--- src/rtl/reg_dump_scanner_if.sv ---
// Valid/ready stream carrying {index, value} pairs from the register dump
// scanner to the display/debug unit.
interface reg_dump_scanner_if #(
    parameter int DATA_W = 32
);
    logic              out_valid;
    logic              out_ready;
    logic [4:0]        out_idx;
    logic [DATA_W-1:0] out_data;

    modport master (
        output out_valid,
        output out_idx,
        output out_data,
        input  out_ready
    );

    modport slave (
        input  out_valid,
        input  out_idx,
        input  out_data,
        output out_ready
    );
endinterface

--- src/rtl/reg_dump_scanner.sv ---
// Debug-side register dump scanner: walks an inclusive index range over the
// register file checker port and streams each {index, value} pair out.
module reg_dump_scanner #(
    parameter int SETTLE = 1,
    parameter int DATA_W = 32
) (
    input  logic                clk,
    input  logic                rst,
    input  logic                start,
    input  logic                abort,
    input  logic [4:0]          first_idx,
    input  logic [4:0]          last_idx,
    output logic [4:0]          chk_idx,
    input  logic [DATA_W-1:0]   chk_data,
    reg_dump_scanner_if.master  out_if,
    output logic                busy,
    output logic                done,
    output logic                err
);

    typedef enum logic [1:0] {
        S_IDLE,
        S_SETTLE,
        S_SEND
    } state_t;

    localparam logic [2:0] SETTLE_INIT = 3'(SETTLE - 1);

    state_t            state_q, state_d;
    logic [4:0]        cur_q, cur_d;
    logic [4:0]        last_q, last_d;
    logic [2:0]        cnt_q, cnt_d;
    logic [4:0]        chk_idx_q, chk_idx_d;
    logic              out_valid_q, out_valid_d;
    logic [4:0]        out_idx_q, out_idx_d;
    logic [DATA_W-1:0] out_data_q, out_data_d;
    logic              done_q, done_d;
    logic              err_q, err_d;

    // NOTE: every variable gets its hold/default value before the case so no
    // path leaves one unassigned, which would otherwise infer a latch.
    always_comb begin
        state_d     = state_q;
        cur_d       = cur_q;
        last_d      = last_q;
        cnt_d       = cnt_q;
        chk_idx_d   = chk_idx_q;
        out_valid_d = out_valid_q;
        out_idx_d   = out_idx_q;
        out_data_d  = out_data_q;
        done_d      = 1'b0;
        err_d       = 1'b0;

        case (state_q)
            S_IDLE: begin
                // abort in the same cycle suppresses the start entirely
                if (start && !abort) begin
                    if (first_idx <= last_idx) begin
                        last_d    = last_idx;
                        cur_d     = first_idx;
                        chk_idx_d = first_idx;
                        cnt_d     = SETTLE_INIT;
                        state_d   = S_SETTLE;
                    end else begin
                        err_d = 1'b1;
                    end
                end
            end

            S_SETTLE: begin
                if (abort) begin
                    state_d = S_IDLE;
                end else if (cnt_q != 3'd0) begin
                    cnt_d = cnt_q - 3'd1;
                end else begin
                    out_data_d  = chk_data;
                    out_idx_d   = cur_q;
                    out_valid_d = 1'b1;
                    state_d     = S_SEND;
                end
            end

            S_SEND: begin
                if (abort) begin
                    out_valid_d = 1'b0;
                    state_d     = S_IDLE;
                end else if (out_if.out_ready) begin
                    out_valid_d = 1'b0;
                    if (cur_q == last_q) begin
                        done_d  = 1'b1;
                        state_d = S_IDLE;
                    end else begin
                        // cur stays below last here, so the increment never wraps
                        cur_d     = cur_q + 5'd1;
                        chk_idx_d = cur_q + 5'd1;
                        cnt_d     = SETTLE_INIT;
                        state_d   = S_SETTLE;
                    end
                end
            end

            default: begin
                out_valid_d = 1'b0;
                state_d     = S_IDLE;
            end
        endcase
    end

    // NOTE: sequential state uses non-blocking assignments so every flop
    // samples the pre-edge values regardless of statement order.
    always_ff @(posedge clk or posedge rst) begin
        if (rst) begin
            state_q     <= S_IDLE;
            cur_q       <= '0;
            last_q      <= '0;
            cnt_q       <= '0;
            chk_idx_q   <= '0;
            out_valid_q <= 1'b0;
            out_idx_q   <= '0;
            out_data_q  <= '0;
            done_q      <= 1'b0;
            err_q       <= 1'b0;
        end else begin
            state_q     <= state_d;
            cur_q       <= cur_d;
            last_q      <= last_d;
            cnt_q       <= cnt_d;
            chk_idx_q   <= chk_idx_d;
            out_valid_q <= out_valid_d;
            out_idx_q   <= out_idx_d;
            out_data_q  <= out_data_d;
            done_q      <= done_d;
            err_q       <= err_d;
        end
    end

    assign chk_idx          = chk_idx_q;
    assign out_if.out_valid = out_valid_q;
    assign out_if.out_idx   = out_idx_q;
    assign out_if.out_data  = out_data_q;
    assign busy             = (state_q != S_IDLE);
    assign done             = done_q;
    assign err              = err_q;

endmodule

--- src/flat_wrapper.sv ---
// flat-port wrapper written by rule: the top's interface ports become plain ports
module reg_dump_scanner_flat 
#(
    parameter int SETTLE = 1,
    parameter int DATA_W = 32
)
  (clk, rst, start, abort, first_idx, last_idx, chk_idx, chk_data, busy, done, err, out_if_out_valid, out_if_out_idx, out_if_out_data, out_if_out_ready);
  reg_dump_scanner_if #(.DATA_W(DATA_W)) out_if_i ();
  input  logic clk;
  input  logic rst;
  input  logic start;
  input  logic abort;
  input  logic [4:0] first_idx;
  input  logic [4:0] last_idx;
  output logic [4:0] chk_idx;
  input  logic [DATA_W-1:0] chk_data;
  output logic busy;
  output logic done;
  output logic err;
  output wire logic [$bits(out_if_i.out_valid)-1:0] out_if_out_valid;
  output wire logic [$bits(out_if_i.out_idx)-1:0] out_if_out_idx;
  output wire logic [$bits(out_if_i.out_data)-1:0] out_if_out_data;
  input wire logic [$bits(out_if_i.out_ready)-1:0] out_if_out_ready;
  assign out_if_out_valid = out_if_i.out_valid;
  assign out_if_out_idx = out_if_i.out_idx;
  assign out_if_out_data = out_if_i.out_data;
  assign out_if_i.out_ready = out_if_out_ready;
  reg_dump_scanner #(.SETTLE(SETTLE), .DATA_W(DATA_W)) u_core (.clk(clk), .rst(rst), .start(start), .abort(abort), .first_idx(first_idx), .last_idx(last_idx), .chk_idx(chk_idx), .chk_data(chk_data), .out_if(out_if_i), .busy(busy), .done(done), .err(err));
endmodule
--- config.mk ---
export PLATFORM = ihp-sg13g2
export DESIGN_NAME = reg_dump_scanner_flat
export DESIGN_NICKNAME = d
export VERILOG_FILES = /design/src/rtl/reg_dump_scanner_if.sv /design/src/rtl/reg_dump_scanner.sv /design/src/flat_wrapper.sv
export SDC_FILE = /design/constraint.sdc
export NUM_CORES = 1
export LEC_CHECK = 0
export BUFFER_PORTS_ARGS = -buffer_cell sg13g2_buf_2
export CAP_MARGIN = 5
export CORE_ASPECT_RATIO = 0.75
export CORE_MARGIN = 30
export CORE_UTILIZATION = 45
export CTS_CLUSTER_SIZE = 7
export DETAILED_ROUTE_END_ITERATION = 10
export PLACE_DENSITY = 0.86
export SLEW_MARGIN = 20
export SYNTH_ARGS = -nofsm -noshare
export SYNTH_HDL_FRONTEND = slang
export SYNTH_SLANG_ARGS = --single-unit
--- constraint.sdc ---
create_clock -name clk -period 1.86 [get_ports clk]
set_clock_uncertainty 0.1 [all_clocks]
set_input_delay 0.465 -clock clk [delete_from_list [all_inputs] [get_ports clk]]
set_output_delay 0.465 -clock clk [all_outputs]
set_load 0.05 [all_outputs]
Word-level counts from Yosys, hierarchy flattened
Cells that the tools add are included.
{"block": "op_classes", "add_sub_neg": 2, "magnitude_cmp": 1, "n_eq_ne": 13, "mux": 34, "bitwise": 3, "n_reduce_logical": 13}
{"op": "two-way mux 5 bit", "count": 5}
{"op": "two-way mux 3 bit", "count": 7}
{"op": "two-way mux 1 bit", "count": 12}
{"op": "two-way mux 2 bit", "count": 6}
{"op": "!= test 2 bit (second input constant)", "count": 5}
{"op": "case mux 5 bit (2 select lines)", "count": 1}
{"op": "case mux 3 bit (3 select lines)", "count": 1}
{"op": "AND reduction 4 bit", "count": 2}
{"op": "AND reduction 8 bit", "count": 1}
{"op": "!= test 2 x 1 -> 1 bit (second input constant)", "count": 3}
{"op": "!= test 3 bit (second input constant)", "count": 2}
{"op": "case mux 2 bit (3 select lines)", "count": 1}
{"op": "AND reduction 3 bit", "count": 2}
{"op": "AND reduction 6 bit", "count": 1}
{"op": "nonzero test 3 bit", "count": 2}
{"op": "adder 5 x 1 -> 5 bit (second input constant)", "count": 1}
{"op": "equality test 5 bit", "count": 1}
{"op": "less-or-equal comparator 5 bit", "count": 1}
{"op": "nonzero test 2 bit", "count": 2}
{"op": "inverter 1 bit", "count": 3}
{"op": "case mux 1 bit (3 select lines)", "count": 1}
{"op": "subtractor 3 x 1 -> 3 bit (second input constant)", "count": 1}
{"op": "equality test 2 x 1 -> 1 bit (second input constant)", "count": 1}
{"op": "equality test 2 bit (second input constant)", "count": 1}
{"op": "other kinds (3)", "count": 3}
{"block": "word_totals", "register_bits": 55, "output_inout_bits": 46, "wordCells": 75}

Longest topological paths before layout
Gate-level depths: netlist of run 1.
{"block": "logic_depth", "word_depth": 5, "depth_mapped": 7}

Worst setup path after synthesis of run 1
No wires, ideal clock.
{"block": "synth_timing", "kind": "input-to-reg", "from": "input port first_idx[0]", "to": "register u_core.last_q[0]", "setup_time_ns": 0.118, "arrival_ns": 1.283, "required_ns": 1.642, "path_slack_ns": 0.359, "cell_stages": 7, "n_path_buf": 1, "cell_sequence": "nor2b_2 -> a21o_1 -> a221oi_1 -> nand2b_1 -> nand4_1 -> buf_4 -> mux2_1"}
{"block": "synth_between", "elab_chain_len": 2}
{"item": "from (decl)", "line": "flat_wrapper.sv:13", "source": "input logic [4:0] first_idx;"}
{"item": "less-or-equal comparator 5 bit", "line": "reg_dump_scanner.sv:58", "source": "if (first_idx <= last_idx) begin"}
{"item": "AND reduction 3 bit (no source line)"}
{"item": "to (signal assigned)", "line": "reg_dump_scanner.sv:126", "source": "last_q <= last_d;"}
{"item": "to (decl)", "line": "reg_dump_scanner.sv:31", "source": "logic [4:0] last_q, last_d;"}
Every way passes these cells.
A chain may end at the register's enable or synchronous reset.

Final worst setup path of run 1
{"block": "layout_timing", "from": "input port last_idx[2]", "to": "register u_core.last_q[4]"}
{"block": "layout_between", "elab_chain_len": 2}
{"item": "from (decl)", "line": "flat_wrapper.sv:14", "source": "input logic [4:0] last_idx;"}
{"item": "less-or-equal comparator 5 bit", "line": "reg_dump_scanner.sv:58"}
{"item": "AND reduction 3 bit (no source line)"}
Every way passes these cells.

==> results of run 1 <==
-- sequential cells by signal, summed over array words and instances, names as in the netlist --
register / flops
u_core.last_q: 5
u_core.cur_q: 5
u_core.out_if.out_valid: 1
u_core.out_if.out_idx: 5
u_core.out_if.out_data: 32
u_core.cnt_q: 3
u_core.done: 1
u_core.err: 1
u_core.state_q: 2
-- worst max-delay path by stage --
stage,startpoint,endpoint,slack (ns),cells after the start
after floorplan,rst,u_core.cnt_q[0]$_DFFE_PP0P_,0.12,1
after global placement,first_idx[0],u_core.last_q[4]$_DFFE_PP0P_,0.19,8
after detailed placement,last_idx[2],u_core.last_q[4]$_DFFE_PP0P_,0.17,8
after CTS,u_core.state_q[0]$_DFFE_PP0P_,u_core.out_if.out_data[17]$_DFFE_PP0P_,0.40,6
after global routing,u_core.state_q[0]$_DFFE_PP0P_,u_core.out_if.out_data[18]$_DFFE_PP0P_,0.32,6
final,last_idx[2],u_core.last_q[4]$_DFFE_PP0P_,0.39,8
-- routing by layer --
| metal | vias up | wire, µm |
|---|---|---|
| Metal1 | 1013 | - |
| Metal2 | 846 | 4790 |
| Metal3 | 28 | 5210 |
| Metal4 | 0 | 110 |
| Metal5 | - | 0 |
-- worst register-to-register path, stage delays in order, from the launching register on --
cell	delay, ns
dfrbpq_1	0.26
nor2b_1	0.19
and2_1	0.14
nand2_1	0.07
buf_1	0.16
buf_1	0.21
mux2_1	0.18
-- cell usage after synthesis, drive strengths merged --
master,number
buf,5
nor4,1
nand2,14
and4,1
a221oi,4
nor2,10
o21ai,18
nand2b,6
dfrbpq,55
a22oi,4
nor3,2
a21oi,7
nand3,2
mux2,38
nor2b,10
and2,4
nand4,1
xor2,5
a21o,3
nand3b,1
inv,14
or2,1
and3,2
-- stage by stage --
step           area [µm²]  utilization  instances  hold WS (ns)  worst slack, ns
2_1_floorplan        4450            -        208         0.155            0.124
3_3_place_gp         5390        0.567        316         0.168            0.187
3_5_place_dp         5390        0.567        316         0.171            0.167
4_1_cts              5520        0.581        326         0.186            0.400
5_1_grt              5520        0.581        326         0.203            0.322
6_report             5520        0.581        326         0.184            0.394
-- power by group --
part / internal, mW / switching, mW / total, mW
clock: 0.180 / 0.236 / 0.416
combinational: 0.568 / 1.11 / 1.68
sequential: 2.26 / 0.193 / 2.46
total: 3.01 / 1.54 / 4.55
-- cell type report --
class,count,share of cell area
repair buffers,113,0.179
flip-flops and latches,55,0.488
clock buffers,9,0.0237
multi-input cells,134,0.295
inverters,14,0.0138
clock inverters,1,0.000986
-- cell families (layout without fill, tap and decap cells) --
logic type                after synthesis  count (layout)
DFF                                    55              55
and+or+nand+nor                        55              55
buffers and inverters                  19             137
AOI/OAI and AO/OA                      36              36
xor gates and xnor gates                5               5
muxes                                  38              38
==> reports/metrics.cfg, run 1 <==
[sta]
worst_pin_slew_ns = 0.311
tns_ns = 0
drv_fanout = 0
report.final.slew_viol_count = 0
setup_viol = 0
min_period_ns = 1.47
max_slew_margin = 0.876
max_freq_mhz = 682
rsz0062_at_grt = false
hold_viol_final = 0
fin_crit_sh = 0.788

[clock_network]
clock_latency_ns = 0.24
path_clk_slew_ns = 0.05
hold_buffers = 0
cts_repair_resize_count = 0
cts.sinks = 55
h-tree-depth = 3
cts_tree = built
postCtsSetupRepairBufs = 0
cts-root-buf = buf_4
numCtsBuffers = 9
cts.path.max_buffers = 2

[yosys]
ys_seq_area_frac = 0.606
synth_comb_area_leader = multiplexers
synth-compound-area-share = 0.0824
synth_xor_area_frac = 0.0163
yosys.area_share.simple = 0.112
yosys_warnings = 1
synthCells = 208
netlist.area_leader.share = 0.606
netlist_top_cells_area = dfrbpq_1 (61%), mux2_1 (16%), o21ai_1 (3.7%)
yosys.area.top_type = dfrbpq_1
synth.distinct_cells = 28
syn_area_um2 = 4450
muxShareOfSynthArea = 0.155
syn_area_per_cell_um2 = 21.4
ys_ff_latch = 55
synth.net_count = 255

[run_status]
status = complete, no violations

[cells_and_area]
fillers = 504
layout_commonest_cell = buf_2
antenna_cells = 0
multi_input_area_um2 = 1630
mostFrequentLayoutCells = buf_2 (93), dfrbpq_1 (55), mux2_1 (38)
seq_area_um2 = 2690
nets = 374
layout-drive-gt1-share = 0.325
syn_to_final_growth_pct = 24.2

[floorplan]
taps = 0
rows = 22
core_um2 = 9500
start_util = 0.468
die_h_um = 146
die_w_um = 175
num_io_pins = 93
dieArea_um2 = 25500

[placed_design]
place_hpwl_mm = 8.65
place_congestion = 0.569
port_buffers = 92

[worst_setup_path]
critPathMaxFanout = 5
cp_slowest_stage_delay_ns = 0.23
cp_top_family = simple AND/OR/NAND/NOR gates
worstSetupStartpointType = input port
cp_num_buf_inv = 2
path_cells = buf_2 -> nor2b_1 -> a221oi_1 -> a221oi_1 -> nand2b_1 -> nand4_1 -> buf_1 -> mux2_1
r2r-end = u_core.out_if.out_data[17]$_DFFE_PP0P_
r2r-start = u_core.state_q[0]$_DFFE_PP0P_
reg2regPathDepth = 6
cp.required_ns = 1.88
cp.arrival_ns = 1.49
end_kind = register
crit_top_cell = a221oi_1
r2r_slack_ns = 0.42
path_class = input port to register
slowest_stage = a221oi_1

[drt]
firstDrtPassIters = 4
wl_per_cell_um = 31.0
drtAntennaViolNets = 0
via_count = 1887
via_per_inst = 5.79
wl_mm = 10.1
drt_iter0_drc = 110
route.detailed.drc = 0

[worst_hold_path]
min-delay-start = u_core.cnt_q[2]$_DFFE_PP0P_
hold_path_depth = 2
holdPathEnd = u_core.cnt_q[2]$_DFFE_PP0P_
hold_class = register to register

[pwr]
finalPower_mw = 4.55
p_leak_nw = 281
vdd_drop_max_uv = 6560
p_per_area_nw_per_um2 = 824

[global_routing]
grt_util_metal2 = 0.117
grt_pass1_wl_mm = 14.8
antenna_found_initial = 0
global_route.usage.metal3 = 0.0984
overflow = 0
grt_max_degree = 9
use_metal4 = 0
top_usage_layer = Metal2
first_global_vias = 2074
track_usage = 0.0535

[job]
cap_violations = 0

Note: power is estimated with default switching activity, not from simulation.
==> run 2: changes to the inputs <==
PLACE_DENSITY = 0.89   (was 0.86)
clock period = 1.28 ns   (was 1.86 ns; I/O delays follow)
==> reports/metrics.cfg, run 2 (synthesis results as in run 1) <==
[drt]
drtAntennaViolNets = 0  ; unchanged
wl_per_cell_um = 29.0  ; was 31.0 µm
via_count = 2046  ; was 1887
wirelength_metal2_mm = 5.28  ; was 4.79 mm
firstDrtPassIters = 4  ; unchanged
dr_wl_metal4_um = 158  ; was 110 µm
drt_iter0_drc = 96  ; was 110
wl_metal3_mm = 4.96  ; was 5.21 mm
via_per_inst = 5.70  ; was 5.79
route.detailed.drc = 0  ; unchanged
wl_mm = 10.4  ; was 10.1 mm

[cells_and_area]
antenna_cells = 0  ; unchanged
layout-drive-gt1-share = 0.343  ; was 0.325
layout_commonest_cell = buf_2  ; unchanged
fin_util = 0.618  ; was 0.581
post-route-cell-area_um2 = 5870  ; was 5520 µm²
syn_to_final_growth_pct = 32.0  ; was 24.2%
nets = 401  ; was 374
mostFrequentLayoutCells = buf_2 (93), dfrbpq_1 (48), buf_1 (44)  ; was buf_2 (93), dfrbpq_1 (55), mux2_1 (38)
largest_reg_flops = 32  ; unchanged

[clock_network]
cts.sinks = 55  ; unchanged
clock_latency_ns = 0.24  ; about the same
hold_buffers = 0  ; unchanged
path_clk_slew_ns = 0.05  ; about the same
numCtsBuffers = 9  ; unchanged
h-tree-depth = 3  ; unchanged
cts-root-buf = buf_4  ; unchanged
cts.path.max_buffers = 2  ; unchanged
cts_tree = built  ; unchanged

[worst_setup_path]
cp.required_ns = 1.29  ; was 1.88 ns
worstSetupStartpointType = register  ; was input port
slowest_stage = dfrbpq_2  ; was a221oi_1
cp.arrival_ns = 1.31  ; was 1.49 ns
path_class = register to register  ; was input port to register
critPathMaxFanout = 4  ; was 5
end_kind = register  ; unchanged
path_cells = xor2_1 -> nor4_2 -> a221oi_1 -> o21ai_1 -> buf_2 -> a21o_1 -> a22oi_1  ; was buf_2 -> nor2b_1 -> a221oi_1 -> a221oi_1 -> nand2b_1 -> nand4_1 -> buf_1 -> mux2_1
cp_slowest_stage_delay_ns = 0.21  ; was 0.23 ns

[global_routing]
antenna_found_initial = 0  ; unchanged
grt_max_degree = 9  ; unchanged
track_usage = 0.0549  ; was 0.0535
overflow = 0  ; unchanged
grt_pass1_wl_mm = 15.4  ; was 14.8 mm
first_global_vias = 2127  ; was 2074

[floorplan]
rows = 22  ; unchanged
num_io_pins = 93  ; unchanged
taps = 0  ; unchanged
start_util = 0.468  ; unchanged
core_um2 = 9500  ; unchanged
die_w_um = 175  ; unchanged
die_h_um = 146  ; unchanged
dieArea_um2 = 25500  ; unchanged

[sta]
min_period_ns = 1.30
setup_viol = 4  ; was 0
max_slew_margin = 0.917  ; was 0.876
drv_fanout = 0  ; unchanged
max_freq_mhz = 769
hold_viol_final = 0  ; unchanged
report.final.slew_viol_count = 0  ; unchanged
worst_pin_slew_ns = 0.208  ; was 0.311 ns
rsz0062_at_grt = true  ; was false
fin_crit_sh = 1.02
fin_ws_ns = -0.0203  ; was 0.394 ns

[placed_design]
place_ws_ns = -0.232  ; was 0.167 ns
place_congestion = 0.563  ; was 0.569
port_buffers = 92  ; unchanged
dpl_cell_area_um2 = 5660  ; was 5390 µm²
place_hpwl_mm = 8.90  ; was 8.65 mm

[pwr]
p_per_area_nw_per_um2 = 1150  ; was 824 nW/µm²
vdd_drop_max_uv = 10800  ; was 6560 µV
p_leak_nw = 268  ; was 281 nW

[run_status]
status = finished with violations  ; was complete, no violations
violations = setup timing

[job]
cap_violations = 0  ; unchanged

[worst_hold_path]
hold_class = input port to register  ; was register to register

-- run 2: changes by cell type in the layout (fill, tap and decap cells not counted) --
cell / delta
buf_1: +24
dfrbpq_1: -7
dfrbpq_2: +7
buf_4: +6
buf_8: +3
inv_1: -1
inv_2: +1
-- run 2: path summary, 6_finish.rpt --
kind	from	endpoint	slack (ns)	depth (start not counted)
min in group asynchronous	rst	u_core.out_if.out_data[30]$_DFFE_PP0P_	0.24	2
worst max register to register	u_core.cur_q[2]$_DFFE_PP0P_	u_core.cur_q[1]$_DFFE_PP0P_	-0.02	7
worst min-delay path	out_if_out_ready	u_core.done$_DFF_PP0_	0.17	2
max in group asynchronous	rst	u_core.out_if.out_data[16]$_DFFE_PP0P_	0.52	4
worst max-delay path	u_core.cur_q[2]$_DFFE_PP0P_	u_core.cur_q[1]$_DFFE_PP0P_	-0.02	7
worst min register to register	u_core.out_if.out_idx[2]$_DFFE_PP0P_	u_core.out_if.out_idx[2]$_DFFE_PP0P_	0.19	2
-- run 2: report_power, final --
group / total, mW / switching, mW / internal, mW
Sequential: 3.57 / 0.260 / 3.31
Clock: 0.666 / 0.352 / 0.314
Combinational: 2.53 / 1.65 / 0.881
-- run 2: cell type report --
cell class	count	area (µm²)
Fill cell	486	3630
Inverter	14	78.0
Multi-Input combinational cell	134	1630
Clock inverter	1	5.44
Clock buffer	15	174
Sequential cell	55	2710
Timing Repair Buffer	140	1280
-- run 2: repair_timing --
action                     in CTS  in global routing
setup endpoints to repair       4                 34
setup buffers                   2                  1
pin swaps                       0                  6
resized for setup               0                  4
-- run 2: worst max-delay path: cells and delay by family, from the launching register on --
kind / cells / cell delay, ns
compound gates: 4 / 0.52
xor+xnor: 1 / 0.13
buf+inv: 1 / 0.12
flops: 1 / 0.21
simple gates: 1 / 0.08
-- run 2: metrics by stage --
step	total power, mW	instances	hold slack (ns)	TNS, ns
2_1_floorplan	5.26	208	0.155	-0.320
3_3_place_gp	6.08	340	0.169	-1.66
3_5_place_dp	6.15	340	0.176	-2.29
4_1_cts	6.82	358	0.152	0
5_1_grt	7.05	359	0.140	-0.811
6_report	6.76	359	0.168	-0.0454
-- run 2: metal layers --
metal   vias up  part of all wire  GRT usage
Metal5        -                 0          0
Metal2      943              0.51      0.126
Metal4        0             0.015          0
Metal1     1063                 -          -
Metal3       40              0.48     0.0967
==> run 3: changes to the inputs <==
SKIP_CTS_REPAIR_TIMING = 1   (was default)
==> reports/metrics.cfg, run 3 (synthesis results as in run 1) <==
[sta]
worst_pin_slew_ns = 0.206  ; was 0.208 ns
tns_ns = 0  ; was -0.0454 ns
fin_crit_sh = 1.00  ; was 1.02
drv_fanout = 0  ; unchanged
min_period_ns = 1.28  ; was 1.30 ns
max_freq_mhz = 781  ; was 769 MHz
fin_ws_ns = 0.000226  ; was -0.0203 ns
whs_ns = 0.166  ; was 0.168 ns
setup_viol = 0  ; was 4
hold_viol_final = 0  ; unchanged
report.final.slew_viol_count = 0  ; unchanged
max_slew_margin = 0.918  ; was 0.917
rsz0062_at_grt = true  ; unchanged

[global_routing]
grt_pass1_wl_mm = 15.3  ; was 15.4 mm
track_usage = 0.0547  ; was 0.0549
first_global_vias = 2116  ; was 2127
overflow = 0  ; unchanged
antenna_found_initial = 0  ; unchanged
grt_max_degree = 9  ; unchanged

[cells_and_area]
largest_reg_flops = 32  ; unchanged
syn_to_final_growth_pct = 32.4  ; was 32.0%
layout_commonest_cell = buf_2  ; unchanged
antenna_cells = 0  ; unchanged
layout-drive-gt1-share = 0.348  ; was 0.343
post-route-cell-area_um2 = 5890  ; was 5870 µm²
nets = 401  ; unchanged
stdcell_count = 359  ; unchanged
mostFrequentLayoutCells = buf_2 (92), dfrbpq_1 (49), buf_1 (44)  ; was buf_2 (93), dfrbpq_1 (48), buf_1 (44)
fin_util = 0.620  ; was 0.618

[drt]
drtAntennaViolNets = 0  ; unchanged
drt_iter0_drc = 98  ; was 96
firstDrtPassIters = 4  ; unchanged
via_count = 2055  ; was 2046
wl_mm = 10.5  ; was 10.4 mm
via_per_inst = 5.72  ; was 5.70
wl_per_cell_um = 29.2  ; was 29.0 µm
route.detailed.drc = 0  ; unchanged

[placed_design]
port_buffers = 92  ; unchanged
place_hpwl_mm = 8.90  ; unchanged
place_congestion = 0.563  ; unchanged
place_inst = 340  ; unchanged
place_ws_ns = -0.232  ; unchanged
dpl_cell_area_um2 = 5660  ; unchanged

[worst_setup_path]
path_class = register to register  ; unchanged
path_cells = xor2_1 -> nor4_2 -> a221oi_1 -> o21ai_1 -> buf_4 -> a21o_1 -> a22oi_1  ; was xor2_1 -> nor4_2 -> a221oi_1 -> o21ai_1 -> buf_2 -> a21o_1 -> a22oi_1
cp_slowest_stage_delay_ns = 0.22  ; was 0.21 ns
slowest_stage = nor4_2  ; was dfrbpq_2
cp.required_ns = 1.29  ; about the same
end_kind = register  ; unchanged
worstSetupStartpointType = register  ; unchanged
critPathMaxFanout = 6  ; was 4
cp.arrival_ns = 1.29  ; was 1.31 ns

[pwr]
p_leak_nw = 266  ; was 268 nW
finalPower_mw = 6.78  ; was 6.76 mW
p_per_area_nw_per_um2 = 1150  ; about the same
vdd_drop_max_uv = 10800  ; about the same

[floorplan]
core_um2 = 9500  ; unchanged
taps = 0  ; unchanged
rows = 22  ; unchanged
dieArea_um2 = 25500  ; unchanged
die_h_um = 146  ; unchanged
die_w_um = 175  ; unchanged
num_io_pins = 93  ; unchanged
start_util = 0.468  ; unchanged

[worst_hold_path]
hold_class = input port to register  ; unchanged

[job]
cap_violations = 0  ; unchanged

[clock_network]
cts-root-buf = buf_4  ; unchanged
clock_latency_ns = 0.24  ; about the same
path_clk_slew_ns = 0.05  ; about the same
cts.path.max_buffers = 2  ; unchanged
h-tree-depth = 3  ; unchanged
cts_tree = built  ; unchanged
numCtsBuffers = 9  ; unchanged
cts.sinks = 55  ; unchanged

[run_status]
status = complete, no violations  ; was finished with violations

## run 3: worst max-delay path, delay by kind of cell, from the launching register on
kind	cells	cell delay [ns]
buf+inv	1	0.14
xor+xnor	1	0.11
flops	1	0.20
simple gates	1	0.22
compound gates	4	0.37
## run 3: worst paths after layout
check | startpoint | end | slack (ns) | cells past startpoint
min | out_if_out_ready | u_core.done$_DFF_PP0_ | 0.17 | 2
min reg2reg | u_core.out_if.out_idx[2]$_DFFE_PP0P_ | u_core.out_if.out_idx[2]$_DFFE_PP0P_ | 0.19 | 2
max | u_core.cur_q[2]$_DFFE_PP0P_ | u_core.cur_q[1]$_DFFE_PP0P_ | 0.0002 | 7
min in group asynchronous | rst | u_core.out_if.out_data[30]$_DFFE_PP0P_ | 0.24 | 2
max in group asynchronous | rst | u_core.out_if.out_data[16]$_DFFE_PP0P_ | 0.53 | 4
max reg2reg | u_core.cur_q[2]$_DFFE_PP0P_ | u_core.cur_q[1]$_DFFE_PP0P_ | 0.0002 | 7
## run 3: where the power goes
part / switching (mW) / internal [mW]
Combinational: 1.66 / 0.892
Clock: 0.352 / 0.314
Sequential: 0.260 / 3.30
## run 3: metal layers
metal / track usage / wire length [µm] / vias up
Metal5: 0 / 0 / -
Metal4: 0 / 186 / 0
Metal2: 0.125 / 5300 / 945
Metal1: - / - / 1064
Metal3: 0.0965 / 5020 / 46
## run 3: cell type report
| class | instances | area (µm²) |
|---|---|---|
| Fill cell | 487 | 3610 |
| Sequential cell | 55 | 2710 |
| Multi-Input combinational cell | 134 | 1640 |
| Timing Repair Buffer | 140 | 1280 |
| Clock buffer | 15 | 174 |
| Inverter | 14 | 78.0 |
| Clock inverter | 1 | 5.44 |
